===== src/rtl/alu_issue_pkg.sv =====
// Shared types and constants for the ALU issue/write-back stage.
// Flag vectors are ordered {Z,C,N,O}, with Z in the most significant bit.
package alu_issue_pkg;

    typedef enum logic [2:0] {
        ST_IDLE,
        ST_EXEC,
        ST_RES,
        ST_FLAG,
        ST_RESP
    } state_t;

    localparam logic [4:0] FS_ADD32   = 5'b10100;
    localparam logic [4:0] FS_SUB16   = 5'b00110;
    localparam logic [4:0] FS_PASSA32 = 5'b10000;

    localparam int FLAG_Z = 3;
    localparam int FLAG_C = 2;
    localparam int FLAG_N = 1;
    localparam int FLAG_O = 0;
    localparam int FLAGS_W = FLAG_Z + 1;

    function automatic logic [FLAGS_W-1:0] pack_flags(input logic z, input logic c,
                                                      input logic n, input logic o);
        logic [FLAGS_W-1:0] f;
        f         = '0;
        f[FLAG_Z] = z;
        f[FLAG_C] = c;
        f[FLAG_N] = n;
        f[FLAG_O] = o;
        return f;
    endfunction

endpackage


===== src/rtl/alu_issue_regfile.sv =====
// General-purpose register file: two operand read ports, one debug read port,
// and a single write port shared by write-back (priority) and direct loads.
module alu_issue_regfile #(
    parameter int NREG  = 8,
    parameter int IDX_W = $clog2(NREG)
) (
    input  logic             i_clk,
    input  logic             i_rst_n,
    input  logic             i_wb_en,
    input  logic [IDX_W-1:0] i_wb_idx,
    input  logic [31:0]      i_wb_data,
    input  logic             i_ld_en,
    input  logic [IDX_W-1:0] i_ld_idx,
    input  logic [31:0]      i_ld_data,
    input  logic [IDX_W-1:0] i_rd_a_idx,
    output logic [31:0]      o_rd_a_data,
    input  logic [IDX_W-1:0] i_rd_b_idx,
    output logic [31:0]      o_rd_b_data,
    input  logic [IDX_W-1:0] i_dbg_idx,
    output logic [31:0]      o_dbg_data
);

    logic [31:0]     r_regs [NREG];
    logic [NREG-1:0] w_wr_en;
    logic [31:0]     w_wr_data;

    // Write-back wins the shared data path; the issue FSM never overlaps the two.
    assign w_wr_data = i_wb_en ? i_wb_data : i_ld_data;

    generate
        for (genvar gi = 0; gi < NREG; gi++) begin : g_wr_en
            assign w_wr_en[gi] = (i_wb_en && (i_wb_idx == IDX_W'(gi))) ||
                                 (i_ld_en && (i_ld_idx == IDX_W'(gi)));
        end
    endgenerate

    always_ff @(posedge i_clk or negedge i_rst_n) begin
        if (!i_rst_n) begin
            for (int i = 0; i < NREG; i++) begin
                r_regs[i] <= '0;
            end
        end else begin
            for (int i = 0; i < NREG; i++) begin
                if (w_wr_en[i]) begin
                    r_regs[i] <= w_wr_data;
                end
            end
        end
    end

    assign o_rd_a_data = r_regs[i_rd_a_idx];
    assign o_rd_b_data = r_regs[i_rd_b_idx];
    assign o_dbg_data  = r_regs[i_dbg_idx];

endmodule


===== src/rtl/alu_issue_unit.sv =====
// Issue/write-back stage for the registered 32-bit ALU: latches operands,
// waits out the ALU result and flag latency, writes back and responds.
module alu_issue_unit
    import alu_issue_pkg::*;
#(
    parameter int NREG  = 8,
    parameter int IDX_W = $clog2(NREG)
) (
    input  logic               i_clk,
    input  logic               i_rst_n,
    input  logic               i_req_valid,
    output logic               o_req_ready,
    input  logic [4:0]         i_req_fun_sel,
    input  logic [IDX_W-1:0]   i_req_src_a,
    input  logic [IDX_W-1:0]   i_req_src_b,
    input  logic [IDX_W-1:0]   i_req_dst,
    input  logic               i_req_wf,
    input  logic               i_load_en,
    input  logic [IDX_W-1:0]   i_load_idx,
    input  logic [31:0]        i_load_data,
    output logic [31:0]        o_alu_a,
    output logic [31:0]        o_alu_b,
    output logic [4:0]         o_alu_fun_sel,
    output logic               o_alu_wf,
    input  logic [31:0]        i_alu_out,
    input  logic [FLAGS_W-1:0] i_alu_flags,
    output logic               o_rsp_valid,
    input  logic               i_rsp_ready,
    output logic [31:0]        o_rsp_data,
    output logic [FLAGS_W-1:0] o_rsp_flags,
    output logic [FLAGS_W-1:0] o_status_flags,
    input  logic [IDX_W-1:0]   i_dbg_idx,
    output logic [31:0]        o_dbg_data
);

    state_t               r_state;
    logic [31:0]          r_alu_a;
    logic [31:0]          r_alu_b;
    logic [4:0]           r_fun_sel;
    logic                 r_alu_wf;
    logic [IDX_W-1:0]     r_dst;
    logic [31:0]          r_rsp_data;
    logic [FLAGS_W-1:0]   r_rsp_flags;
    logic [FLAGS_W-1:0]   r_status;
    logic                 r_rsp_valid;

    logic                 w_idle;
    logic                 w_wb_en;
    logic                 w_ld_en;
    logic [31:0]          w_rd_a;
    logic [31:0]          w_rd_b;

    assign w_idle  = (r_state == ST_IDLE);
    assign w_wb_en = (r_state == ST_FLAG);
    assign w_ld_en = i_load_en && w_idle;

    alu_issue_regfile #(
        .NREG  (NREG),
        .IDX_W (IDX_W)
    ) u_regfile (
        .i_clk       (i_clk),
        .i_rst_n     (i_rst_n),
        .i_wb_en     (w_wb_en),
        .i_wb_idx    (r_dst),
        .i_wb_data   (r_rsp_data),
        .i_ld_en     (w_ld_en),
        .i_ld_idx    (i_load_idx),
        .i_ld_data   (i_load_data),
        .i_rd_a_idx  (i_req_src_a),
        .o_rd_a_data (w_rd_a),
        .i_rd_b_idx  (i_req_src_b),
        .o_rd_b_data (w_rd_b),
        .i_dbg_idx   (i_dbg_idx),
        .o_dbg_data  (o_dbg_data)
    );

    // Operands are read combinationally at acceptance, so a same-cycle load
    // is not forwarded: the request sees the register's previous value.
    always_ff @(posedge i_clk or negedge i_rst_n) begin
        if (!i_rst_n) begin
            r_state     <= ST_IDLE;
            r_alu_a     <= '0;
            r_alu_b     <= '0;
            r_fun_sel   <= FS_PASSA32;
            r_alu_wf    <= 1'b0;
            r_dst       <= '0;
            r_rsp_data  <= '0;
            r_rsp_flags <= '0;
            r_status    <= '0;
            r_rsp_valid <= 1'b0;
        end else begin
            case (r_state)
                ST_IDLE: begin
                    if (i_req_valid) begin
                        r_alu_a   <= w_rd_a;
                        r_alu_b   <= w_rd_b;
                        r_fun_sel <= i_req_fun_sel;
                        r_alu_wf  <= i_req_wf;
                        r_dst     <= i_req_dst;
                        r_state   <= ST_EXEC;
                    end
                end
                ST_EXEC: begin
                    r_state <= ST_RES;
                end
                ST_RES: begin
                    r_rsp_data <= i_alu_out;
                    r_state    <= ST_FLAG;
                end
                // Flags trail the result by one edge inside the ALU.
                ST_FLAG: begin
                    r_rsp_flags <= i_alu_flags;
                    if (r_alu_wf) begin
                        r_status <= i_alu_flags;
                    end
                    r_rsp_valid <= 1'b1;
                    r_state     <= ST_RESP;
                end
                ST_RESP: begin
                    if (i_rsp_ready) begin
                        r_rsp_valid <= 1'b0;
                        r_state     <= ST_IDLE;
                    end
                end
                default: begin
                    r_rsp_valid <= 1'b0;
                    r_state     <= ST_IDLE;
                end
            endcase
        end
    end

    assign o_req_ready    = w_idle;
    assign o_alu_a        = r_alu_a;
    assign o_alu_b        = r_alu_b;
    assign o_alu_fun_sel  = r_fun_sel;
    assign o_alu_wf       = r_alu_wf;
    assign o_rsp_valid    = r_rsp_valid;
    assign o_rsp_data     = r_rsp_data;
    assign o_rsp_flags    = r_rsp_flags;
    assign o_status_flags = r_status;

endmodule


===== config.mk =====
export PLATFORM = ihp-sg13g2
export DESIGN_NAME = alu_issue_unit
export DESIGN_NICKNAME = d
export VERILOG_FILES = /design/src/rtl/alu_issue_pkg.sv /design/src/rtl/alu_issue_regfile.sv /design/src/rtl/alu_issue_unit.sv
export SDC_FILE = /design/constraint.sdc
export NUM_CORES = 1
export LEC_CHECK = 0
export ABC_AREA = 1
export BUFFER_PORTS_ARGS = -buffer_cell sg13g2_buf_2
export CAP_MARGIN = 20
export CORE_MARGIN = 18
export CORE_UTILIZATION = 50
export CTS_CLUSTER_DIAMETER = 150
export DETAILED_ROUTE_END_ITERATION = 8
export PLACE_DENSITY = 0.66
export SETUP_SLACK_MARGIN = 0.02
export SYNTH_ARGS = -nofsm -noshare
export SYNTH_HDL_FRONTEND = slang
export SYNTH_SLANG_ARGS = --single-unit
export TNS_END_PERCENT = 5

===== constraint.sdc =====
create_clock -name i_clk -period 1.7 [get_ports i_clk]
set_input_delay 0.34 -clock i_clk [delete_from_list [all_inputs] [get_ports i_clk]]
set_output_delay 0.34 -clock i_clk [all_outputs]
set_load 0.005 [all_outputs]

After elaboration in Yosys (flattened, before gate mapping)
Cells that the tools add are included.
{"block": "classes", "order_cmp": 3, "eq_ne": 20, "mux": 15, "bitwise": 4, "n_reduce_logical": 33}
{"op": "binary-select mux 32 bit (select 3 bit)", "count": 3}
{"op": "2-to-1 mux 32 bit", "count": 7}
{"op": "== test 3 bit, second input constant", "count": 9}
{"op": "== test 3 x 2 -> 1 bit, second input constant", "count": 6}
{"op": "logical AND 1 bit", "count": 17}
{"op": "one-hot mux 3 bit (5 select lines)", "count": 1}
{"op": "greater-or-equal comparator 4 bit, second input constant", "count": 3}
{"op": "inverter 3 -> 4 bit", "count": 3}
{"op": "== test 3 x 1 -> 1 bit, second input constant", "count": 3}
{"op": "logical NOT 3 bit", "count": 3}
{"op": "logical OR 1 bit", "count": 8}
{"op": "AND reduction 2 bit", "count": 4}
{"op": "2-to-1 mux 3 bit", "count": 2}
{"op": "!= test 2 bit, second input constant", "count": 2}
{"op": "one-hot mux 1 bit (3 select lines)", "count": 1}
{"op": "OR reduction 3 bit", "count": 1}
{"op": "2-to-1 mux 1 bit", "count": 1}
{"op": "inverter 1 bit", "count": 1}
{"block": "word_totals", "regBits": 373, "in_bits": 94, "output_inout_bits": 144, "wordCells": 93}

Longest topological paths before layout
Gate-level depths: netlist (run 1).
{"block": "logic_depth", "ltp_word": 4, "ltp_mapped": 11, "depth_no_buf": 7}

By module
Synthesis (run 1) repeated with hierarchy kept, for this count alone.
{"block": "unflattened", "cells_unflattened": 3856, "hier_area_um2": 46991.1}
{"mod": "alu_issue_regfile", "n_inst": 1, "cells_each": 3335, "area_per_inst_um2": 38020.8, "seq_area_each_um2": 12541.1}
{"mod": "alu_issue_unit", "n_inst": 1, "cells_each": 521, "area_per_inst_um2": 8970.4, "seq_area_each_um2": 5731.7}

Worst setup path after synthesis (run 1)
OpenSTA, ideal clock, no wires.
{"block": "synth_timing", "path_type": "input to output", "from": "input port i_dbg_idx[2]", "to": "output port o_dbg_data[0]", "arrival_ns": 0.947, "t_required_ns": 1.360, "slack_ns": 0.413, "path_stages": 7, "n_path_buf": 4, "path_cell_list": "buf_2 buf_2 buf_4 buf_2 nand2_1 a22oi_1 a21oi_1"}
{"block": "synth_via", "elab_chain_len": 4}
{"element": "start, declared", "line": "alu_issue_unit.sv:32", "source": "input logic [IDX_W-1:0] i_dbg_idx,"}
{"element": "inverter 3 -> 4 bit (implied by the code)", "line": "alu_issue_regfile.sv:53", "source": "assign o_dbg_data = r_regs[i_dbg_idx];"}
{"element": "binary-select mux 32 bit (select 3 bit)", "line": "alu_issue_regfile.sv:53"}
{"element": "2-to-1 mux 32 bit (implied by the code) (2 in series)", "line": "alu_issue_regfile.sv:53"}
{"element": "end, declared", "line": "alu_issue_unit.sv:33", "source": "output logic [31:0] o_dbg_data"}
No other way between the ends. The select of a mux whose other input is x is not followed.

Final worst setup path (run 1)
{"block": "layout_timing", "from": "input port i_dbg_idx[0]", "to": "output port o_dbg_data[27]"}
Same word-level chain as after synthesis.

==> results of run 1 <==
worst max-delay path, cell delays in order:
cell and delay (ns):
buf_2 0.06, buf_2 0.13, buf_2 0.16, buf_8 0.11
buf_1 0.10, a21oi_1 0.11, a22oi_1 0.10, a21oi_1 0.08
buf_2 0.09
area by class of cell:
type                            instances  area, µm²  area share
Inverter                              311       1710      0.0335
Timing Repair Buffer                  797       7180       0.141
Sequential cell                       373      18300       0.359
Clock buffer                           58       2610      0.0512
Multi-Input combinational cell       2503      21200       0.415
through the flow:
step | setup WS (ns) | power (µW) | instance area [µm²] | TNS, ns | utilization
floorplan | 0.413 | 27400 | 45200 | 0 | -
global placement | 0.00736 | 32000 | 48200 | 0 | 0.538
detailed placement | -0.244 | 32400 | 48300 | -3.89 | 0.539
CTS | 0.0189 | 40100 | 50900 | 0 | 0.568
global route | 0.0219 | 42300 | 50900 | 0 | 0.569
finish | 0.0761 | 40200 | 50900 | 0 | 0.569
layer usage:
| metal | track usage | up-vias | part of all wire |
|---|---|---|---|
| Metal1 | - | 12508 | - |
| Metal2 | 0.342 | 11875 | 0.48 |
| Metal3 | 0.224 | 1296 | 0.44 |
| Metal4 | 0.0142 | 32 | 0.081 |
| Metal5 | 0.00179 | - | 0.0041 |
cell families after synthesis:
kind of cell | after synthesis
compound gates | 330
mux | 8
flops | 373
simple gates | 2165
buf+inv | 624
how the worst max path moves through the flow:
stage / startpoint / slack [ns] / to
floorplan: i_dbg_idx[2] / 0.41 / o_dbg_data[0]
global placement: i_dbg_idx[2] / 0.007 / o_dbg_data[25]
detailed placement: i_req_src_a[2] / -0.24 / o_alu_a[7]
CTS: i_dbg_idx[2] / 0.02 / o_dbg_data[14]
global route: r_state[2] / 0.02 / u_regfile.r_regs[13]
finish: i_dbg_idx[0] / 0.08 / o_dbg_data[27]
timing repair:
action,CTS,global route
pin swaps,0,2
setup buffers,0,1
hold endpoints to repair,0,0
gates cloned,0,0
setup endpoints to repair,21,124
resized for setup,5,15
synth_stat cells:
library cell / instances
buf_8: 12
inv_1: 308
o21ai_1: 105
nor2b_1: 66
inv_4: 1
nand2b_1: 1
dfrbpq_1: 373
buf_16: 24
a22oi_1: 33
buf_2: 110
nor2_2: 2
a21oi_1: 192
nand2_2: 249
nand3_1: 660
mux2_1: 8
buf_4: 67
nor2_1: 131
inv_2: 2
nand2_1: 1054
nor2b_2: 2
buf_1: 100
registers in the layout, indices dropped and copies added (netlist names), 3 cells and up:
signal,cells
o_status_flags,4
r_dst,3
o_alu_b,32
o_rsp_flags,4
o_rsp_data,32
r_state,3
o_alu_a,32
o_alu_fun_sel,5
u_regfile.r_regs,256
power by group through the flow:
stage	sequential (µW)	combinational (µW)	clock, µW
2_1_floorplan	19300	8160	0
3_3_place_gp	20000	12000	0
3_5_place_dp	20100	12300	0
4_1_cts	20100	12400	7620
5_1_grt	20500	13900	7940
6_report	20100	12500	7610
==> summary.md, run 1 <==
| Metric | Value |
|---|---|
| Placed cell count | `3983` |
| HP Class | `primary input to register` |
| Commonest non-fill, non-tap cell in the layout | `nand2_1` |
| # port buffers | `237` |
| Slew HR | `0.865` |
| Outcome | `completed` |
| Worst setup EP type | `output pin` |
| Area growth from synthesis to layout | `12.7%` |
| Gate power share | `0.311` |
| Proportion of synthesized area in mux cells | `0.00321` |
| Clock period minus worst slack | `1.62 ns` |
| Fmax | `0.616 GHz` |
| Vias in the first global route | `24993` |
| Dpl hpwl | `101000 µm` |
| Gpl congestion | `0.616` |
| Worst setup path class | `primary input to output pin` |
| Period utilization | `0.955` |
| Max Cap Violations | `0` |
| Largest net degree at the start of global routing | `9` |
| Clk sinks | `373` |
| Worst r2r dst | `u_regfile.r_regs[13]` |
| Initial Util | `0.504` |
| Total grt overflow | `0` |
| XOR/XNOR Fraction of Synth Area | `0` |
| # diodes | `0` |
| Clk buf depth | `3` |
| Top cell type's share of synthesized area | `0.404` |
| Worst Tran Pin Value | `0.338 ns` |
| Metal3 routed WL | `55200 µm` |
| Final Hold Vio Count | `0` |
| CP Data Required Time | `1.36 ns` |
| # hold bufs at CTS | `0` |
| Switch share | `0.314` |
| Syn_nets | `3594` |
| Hold Crit Endpoint | `o_alu_fun_sel[4]` |
| Main combinational cell family by area after synthesis | `simple AND/OR/NAND/NOR gates` |
| Worst EP arrival | `1.28 ns` |
| CTS clk-pin slew, worst paths | `0.02 ns` |
| RSZ-0062 raised after global routing | `no` |
| Cell Int Power | `27600 µW` |
| WL/cell | `31.1 µm` |
| Metal4 wire len | `10100 µm` |
| Simple-gate share of the synthesized area | `0.397` |
| I/O Pins | `238` |
| DRT iter0 DRCs | `1949` |
| FF-to-FF Start | `r_state[2]` |
| Worst-path fanout max | `8` |
| Filler cells | `5093` |
| Leakage | `2.71 µW` |
| Gr usage total | `0.142` |
| Netlist cell types | `21` |
| Hold Crit Depth | `2` |
| Worst Min Path Start | `i_req_fun_sel[4]` |
| Setup slack, reg-to-reg | `0.19 ns` |
| #FFs+latches synth | `373` |
| FP Rows | `79` |
| WHS | `0.187 ns` |
| Clk pwr share | `0.189` |
| R2R cell count | `8` |
| Via/cell ratio | `6.36` |
| CTS root buffer | `buf_16` |
| Core area | `89600 µm²` |
| Share of cells above drive strength 1 | `0.181` |
| Number of H-tree levels | `3` |
| Layout Skew | `0.0146 ns` |
| Routed Antenna Nets | `0` |
| Die width | `337 µm` |
| Post-Syn Area | `45200 µm²` |
| Most frequent cells in the layout | `1054 x nand2_1, 660 x nand3_1, 382 x buf_1, 372 x dfrbpq_1, 362 x buf_2` |
| Routed vias | `25711` |
| Max-slew violations | `0` |
| Metal2 wire length | `59800 µm` |
| Psw | `12600 µW` |
| Fin nets | `4136` |
| Drt total wl | `126000 µm` |
| TritonCTS clock tree | `done` |
| Sequential share of power | `0.499` |
| Pwr/cell area | `790 nW/µm²` |
| Synth top area cells | `dfrbpq_1 40%, nand2_1 17%, nand3_1 13%` |
| Fin cells | `4042` |
| Initial antenna violation count | `0` |
| Initial DRT Pass Iterations | `5` |
| Part of the Yosys area used for sequential elements | `0.404` |
| DIE HEIGHT | `337 µm` |
| Compound-Gate Fraction of Synth Area | `0.0675` |
| Synth area leader | `dfrbpq_1` |
| Well-Tap Cells | `0` |
| Die ar. | `113000 µm²` |
| Endpoints failing setup | `0` |
| Peak supply drop | `0.0446 V` |
| Max-fanout violation count | `0` |
| Skew-Pair Late Insertion Delay | `0.30 ns` |
| CTS buffer count | `56` |
| DRC | `0` |
| First-pass GRT wire length | `187000 µm` |
| Syn_area_per_cell | `12.9 µm²` |
| Post-Synthesis Cells | `3500` |
| CP Launch Type | `primary input` |
| Warnings from Yosys | `1` |
(Power assumes the default switching activity.)
==> run 2, diff against run 1 <==
--- a/config.mk
+++ b/config.mk
@@ -5,14 +5,13 @@
 export SDC_FILE = /design/constraint.sdc
 export NUM_CORES = 1
 export LEC_CHECK = 0
-export ABC_AREA = 1
 export BUFFER_PORTS_ARGS = -buffer_cell sg13g2_buf_2
 export CAP_MARGIN = 20
 export CORE_MARGIN = 18
 export CORE_UTILIZATION = 50
 export CTS_CLUSTER_DIAMETER = 150
 export DETAILED_ROUTE_END_ITERATION = 8
-export PLACE_DENSITY = 0.66
+export PLACE_DENSITY = 0.67
 export SETUP_SLACK_MARGIN = 0.02
 export SYNTH_ARGS = -nofsm -noshare
 export SYNTH_HDL_FRONTEND = slang
==> summary.md, run 2 <==
| Metric | Value |
|---|---|
| CTS buffer count | `56` |
| Filler cells | `3833` |
| RSZ-0062 raised after global routing | `no` |
| Max-fanout violation count | `0` |
| FP Rows | `73` |
| Pwr/cell area | `870 nW/µm²` |
| Vias in the first global route | `15849` |
| Total grt overflow | `0` |
| Clk buf depth | `3` |
| Period utilization | `0.958` |
| Worst Min Path Start | `i_req_fun_sel[4]` |
| Via/cell ratio | `6.99` |
| CP cell instances | `buf_2 > buf_8 > buf_1 > mux4_1 > mux2_1 > buf_2` |
| Largest net degree at the start of global routing | `9` |
| Gr usage total | `0.108` |
| Syn_area_per_cell | `22.2 µm²` |
| Post-Synthesis Cells | `1741` |
| Register name with the most flops | `u_regfile.r_regs` |
| Die ar. | `98600 µm²` |
| Initial DRT Pass Iterations | `4` |
| Setup tns final | `0 ns` |
| Pre-CTS setup slack | `0.0646 ns` |
| CP peak stage delay | `0.24 ns` |
| Hold Crit Depth | `2` |
| Cts repair resizes | `0` |
| # hold bufs at CTS | `0` |
| FF-to-FF Start | `r_state[1]` |
| Top cell type's share of synthesized area | `0.473` |
| Ys flop type | `dfrbpq_1` |
| Skew-Pair Late Insertion Delay | `0.28 ns` |
| Most frequent cells in the layout | `373 x dfrbpq_1, 366 x mux2_1, 322 x o21ai_1, 318 x buf_2, 257 x nand2b_1` |
| First-pass GRT wire length | `124000 µm` |
| Sequential share of power | `0.532` |
| Final Hold Vio Count | `0` |
| Outcome | `completed` |
| Synth top area cells | `dfrbpq_1 47%, mux2_1 17%, mux4_1 13%` |
| Routed vias | `15086` |
| DRC | `0` |
| Commonest cells in the netlist | `373 x dfrbpq_1, 366 x mux2_1, 322 x o21ai_1, 257 x nand2b_1, 128 x mux4_1` |
| Gate power share | `0.270` |
| Die width | `314 µm` |
| DRT iter0 DRCs | `770` |
| Max-slew violations | `0` |
| HP Class | `primary input to register` |
| Worst EP arrival | `1.29 ns` |
| Cell Int Power | `29000 µW` |
| Crit-path slowest cell | `mux4_1` |
| Leakage | `2.40 µW` |
| Initial antenna violation count | `1` |
| DIE HEIGHT | `314 µm` |
| Post-Syn Area | `38700 µm²` |
| Worst-path fanout max | `8` |
| Commonest non-fill, non-tap cell in the layout | `dfrbpq_1` |
| Worst setup EP type | `output pin` |
| Switch share | `0.242` |
| Part of the Yosys area used for sequential elements | `0.473` |
| Warnings from Yosys | `1` |
| # port buffers | `237` |
| Well-Tap Cells | `0` |
| Number of H-tree levels | `3` |
| Hold Crit Endpoint | `o_alu_fun_sel[4]` |
| Gpl congestion | `0.509` |
| Worst Tran Pin Value | `0.323 ns` |
| Syn_nets | `1835` |
| Synth area leader | `dfrbpq_1` |
| #FFs+latches synth | `373` |
| Fmax | `0.614 GHz` |
| Endpoints failing setup | `0` |
| Count leader, synth | `dfrbpq_1` |
| Setup slack, reg-to-reg | `0.24 ns` |
| # Post-CTS Setup Buffers | `0` |
| Psw | `9260 µW` |
| I/O Pins | `238` |
| WL/cell | `38.5 µm` |
| Final WS setup | `0.0714 ns` |
| Fin nets | `2251` |
| Clk sinks | `373` |
| Initial Util | `0.505` |
| Clock period minus worst slack | `1.63 ns` |
| CTS root buffer | `buf_16` |
| Area growth from synthesis to layout | `13.7%` |
| Crit-path most repeated cell | `buf_2` |
| Layout Skew | `0.00853 ns` |
| Number of flip-flops in the largest register | `256` |
| R2R cell count | `5` |
| Peak supply drop | `0.0172 V` |
| Worst setup path class | `primary input to output pin` |
| Share of cells above drive strength 1 | `0.206` |
| TritonCTS clock tree | `done` |
| # diodes | `0` |
| CP Launch Type | `primary input` |
| Clk pwr share | `0.198` |
| Netlist cell types | `26` |
| CP Data Required Time | `1.36 ns` |
| CTS clk-pin slew, worst paths | `0.02 ns` |
| Dpl hpwl | `62800 µm` |
| Drt total wl | `83000 µm` |
| Critical Path Source | `i_dbg_idx[2]` |
| Routed Antenna Nets | `0` |
| Slew HR | `0.871` |
| Core area | `76600 µm²` |
| Worst r2r dst | `o_rsp_data[18]` |
| Max Cap Violations | `0` |
-- run 2: changes by cell type in the layout (fill, tap and decap cells not counted), moves of 248 or more --
cell and change:
mux2_1 +358, inv_1 -305, nand2_2 -248, nand2_1 -984
nand2b_1 +256, nand3_1 -660
-- run 2: critical path, delay by kind of cell --
| kind | cells | cell delay (ns) |
|---|---|---|
| buffers and inverters | 4 | 0.52 |
| muxes | 2 | 0.41 |
-- run 2: metal layers --
layer   GRT usage  share of wire  routed length [µm]  vias to the layer above
Metal1          -              -                   -                     7554
Metal2      0.268           0.53               43700                     7144
Metal3      0.172           0.44               36900                      384
Metal4    0.00138          0.028                2320                        4
Metal5   0.000313        0.00078                  65                        -
-- run 2: area by class of cell --
| type | count | area (µm²) | share of cell area |
|---|---|---|---|
| clock buffer | 58 | 2610 | 0.0594 |
| inverter | 2 | 10.9 | 0.000248 |
| multi-input combinational | 1180 | 17700 | 0.403 |
| sequential | 373 | 18300 | 0.416 |
| timing repair buffer | 544 | 5340 | 0.122 |
-- run 2: worst max-delay path by stage --
stage,to,depth (start not counted)
2_1_floorplan,o_dbg_data[0],5
3_3_place_gp,o_dbg_data[31],6
3_5_place_dp,o_dbg_data[31],6
4_1_cts,o_dbg_data[31],6
5_1_grt,o_dbg_data[19],6
6_report,o_dbg_data[31],6
-- run 2: metrics by stage --
stage | instance area [µm²] | util | hold WS (ns) | power (µW) | std cells
global placement | 41300 | 0.540 | 0.271 | 30400 | 2098
floorplan | 38700 | - | 0.263 | 27300 | 1741
global route | 43900 | 0.574 | 0.143 | 39900 | 2157
finish | 43900 | 0.574 | 0.208 | 38200 | 2157
detailed placement | 41300 | 0.540 | 0.277 | 30700 | 2099
CTS | 43900 | 0.574 | 0.158 | 38300 | 2157
-- run 2: power by group through the flow --
stage	clock [µW]	sequential [µW]	combinational [µW]
final	7560	20300	10300
after global routing	7910	20800	11200
after CTS	7570	20300	10400
after detailed placement	0	20400	10400
after global placement	0	20300	10100
after floorplan	0	19400	7910
-- run 2: kinds of logic (layout without fill, tap and decap cells) --
group,Yosys count,after routing,synth area share
simple gates,352,352,0.0803
buf+inv,188,604,0.0694
xor+xnor,1,1,0.000376
flops,373,373,0.473
mux,496,496,0.299
compound gates,331,331,0.0781
==> run 3, diff against run 2 <==
--- a/config.mk
+++ b/config.mk
@@ -12,7 +12,6 @@
 export CTS_CLUSTER_DIAMETER = 150
 export DETAILED_ROUTE_END_ITERATION = 8
 export PLACE_DENSITY = 0.67
-export SETUP_SLACK_MARGIN = 0.02
 export SYNTH_ARGS = -nofsm -noshare
 export SYNTH_HDL_FRONTEND = slang
 export SYNTH_SLANG_ARGS = --single-unit
==> constraint.sdc (replaced) <==
create_clock -name i_clk -period 1.7 [get_ports i_clk]
set_input_delay 0.17 -clock i_clk [delete_from_list [all_inputs] [get_ports i_clk]]
set_output_delay 0.17 -clock i_clk [all_outputs]
set_load 0.005 [all_outputs]
==> summary.md, run 3 (synthesis gave the netlist of run 2 again) <==
| Metric | Value |
|---|---|
| Layout Skew | `0.00658 ns` |
| Total grt overflow | `0` |
| Max-slew violations | `0` |
| Max-fanout violation count | `0` |
| # port buffers | `237` |
| Skew-Pair Late Insertion Delay | `0.28 ns` |
| Initial antenna violation count | `0` |
| Well-Tap Cells | `0` |
| Setup tns final | `0 ns` |
| Area growth from synthesis to layout | `12.5%` |
| Metal3 routed WL | `37300 µm` |
| FP Rows | `73` |
| TritonCTS clock tree | `done` |
| Clk sinks | `373` |
| GRT Metal4 Usage | `0.000818` |
| Largest net degree at the start of global routing | `9` |
| # Post-CTS Setup Buffers | `0` |
| Leakage | `2.41 µW` |
| Die ar. | `98600 µm²` |
| Clock period minus worst slack | `1.51 ns` |
| Outcome | `completed` |
| Commonest non-fill, non-tap cell in the layout | `dfrbpq_1` |
| WHS | `0.0766 ns` |
| Routed vias | `15118` |
| Worst setup path class | `register to register` |
| Share of cells above drive strength 1 | `0.181` |
| DIE HEIGHT | `314 µm` |
| Routed Antenna Nets | `0` |
| Peak supply drop | `0.0196 V` |
| CP cell instances | `buf_1 > nand2_2 > buf_2 > buf_8 > mux2_1 > mux2_1` |
| CP Launch Type | `register` |
| R2R cell count | `6` |
| Most frequent cells in the layout | `373 x dfrbpq_1, 366 x mux2_1, 322 x o21ai_1, 299 x buf_2, 257 x nand2b_1` |
| Final Hold Vio Count | `0` |
| Die width | `314 µm` |
| Metal4 wire len | `2190 µm` |
| Worst-path fanout max | `8` |
| Pwr/cell area | `877 nW/µm²` |
| CP peak stage delay | `0.27 ns` |
| Metal2 Use GR | `0.265` |
| Fin nets | `2255` |
| Initial Util | `0.505` |
| Clk buf depth | `3` |
| Endpoints failing setup | `0` |
| # hold bufs at CTS | `1` |
| Gpl congestion | `0.517` |
| Slew HR | `0.854` |
| Initial DRT Pass Iterations | `5` |
| # diodes | `0` |
| DRT iter0 DRCs | `1066` |
| Gr usage total | `0.108` |
| Metal2 wire length | `43600 µm` |
| CTS clk-pin slew, worst paths | `0.03 ns` |
| Worst EP arrival | `1.67 ns` |
| Register name with the most flops | `u_regfile.r_regs` |
| WL/cell | `38.4 µm` |
| Grt Metal3 use | `0.173` |
| Via/cell ratio | `7.00` |
| Crit-path most repeated cell | `mux2_1` |
| CTS buffer count | `56` |
| Number of flip-flops in the largest register | `256` |
| Drt total wl | `83000 µm` |
| CTS root buffer | `buf_16` |
| Core area | `76600 µm²` |
| Crit-path slowest cell | `mux2_1` |
| Number of H-tree levels | `3` |
| Worst Tran Pin Value | `0.366 ns` |
| CP Data Required Time | `1.86 ns` |
| Max Cap Violations | `0` |
| Cts repair resizes | `0` |
| HP Class | `primary input to register` |
| Period utilization | `0.887` |
| DRC | `0` |
| Fmax | `0.663 GHz` |
| First-pass GRT wire length | `123000 µm` |
| Most Crowded Layer GR | `Metal2` |
| Vias in the first global route | `15474` |
| Hold Crit Depth | `2` |
| Dpl hpwl | `62600 µm` |
| Worst setup EP type | `register` |
| RSZ-0062 raised after global routing | `no` |
| I/O Pins | `238` |
## run 3: cell types whose count changed in the layout (fill, tap and decap cells not counted), sizes merged
cell	before	now
buf	602	605
dlygate4sd3	0	1
## run 3: power by group
part	switching, µW	total [µW]	internal [µW]
Combinational	4050	10300	6280
Sequential	2540	20200	17700
Clock	2650	7570	4920
Total	9240	38100	28900
## run 3: metrics by stage
stage                     std cells  worst slack, ns   util  instance area, µm²  total power [µW]
after floorplan                1741            0.530      -               38700             27300
final                          2161            0.191  0.568               43500             38100
after global routing           2161           0.0435  0.568               43500             39800
after CTS                      2161            0.160  0.568               43500             38200
after global placement         2102            0.216  0.534               40900             30300
after detailed placement       2102            0.182  0.534               40900             30600
## run 3: worst paths after layout
path                         startpoint                    end  slack (ns)
setup / recovery             r_state[0]  u_regfile.r_regs[181]        0.19
hold / removal             i_alu_out[7]          o_rsp_data[7]        0.08
setup reg to reg             r_state[0]  u_regfile.r_regs[181]        0.19
hold reg to reg             o_alu_b[26]            o_alu_b[26]        0.28
max in group asynchronous       i_rst_n            o_alu_a[14]        0.92
min in group asynchronous       i_rst_n    u_regfile.r_regs[9]        0.20
## run 3: final cells by class
cell class	count	area, µm²
multi-input cells	1180	17700
repair buffers	548	4890
flip-flops and latches	373	18300
fillers	3853	33100
clock buffers	58	2610
inverters	2	10.9
## run 3: critical path: cells and delay by family, from the launching register on
| kind | cells | cell delay (ns) |
|---|---|---|
| muxes | 2 | 0.42 |
| and+or+nand+nor | 1 | 0.25 |
| buffers and inverters | 3 | 0.50 |
| DFF | 1 | 0.21 |
## run 3: routing by layer
layer	part of all wire	vias up
Metal1	-	7576
Metal2	0.52	7193
Metal3	0.45	347
Metal4	0.026	2
Metal5	0.000012	-
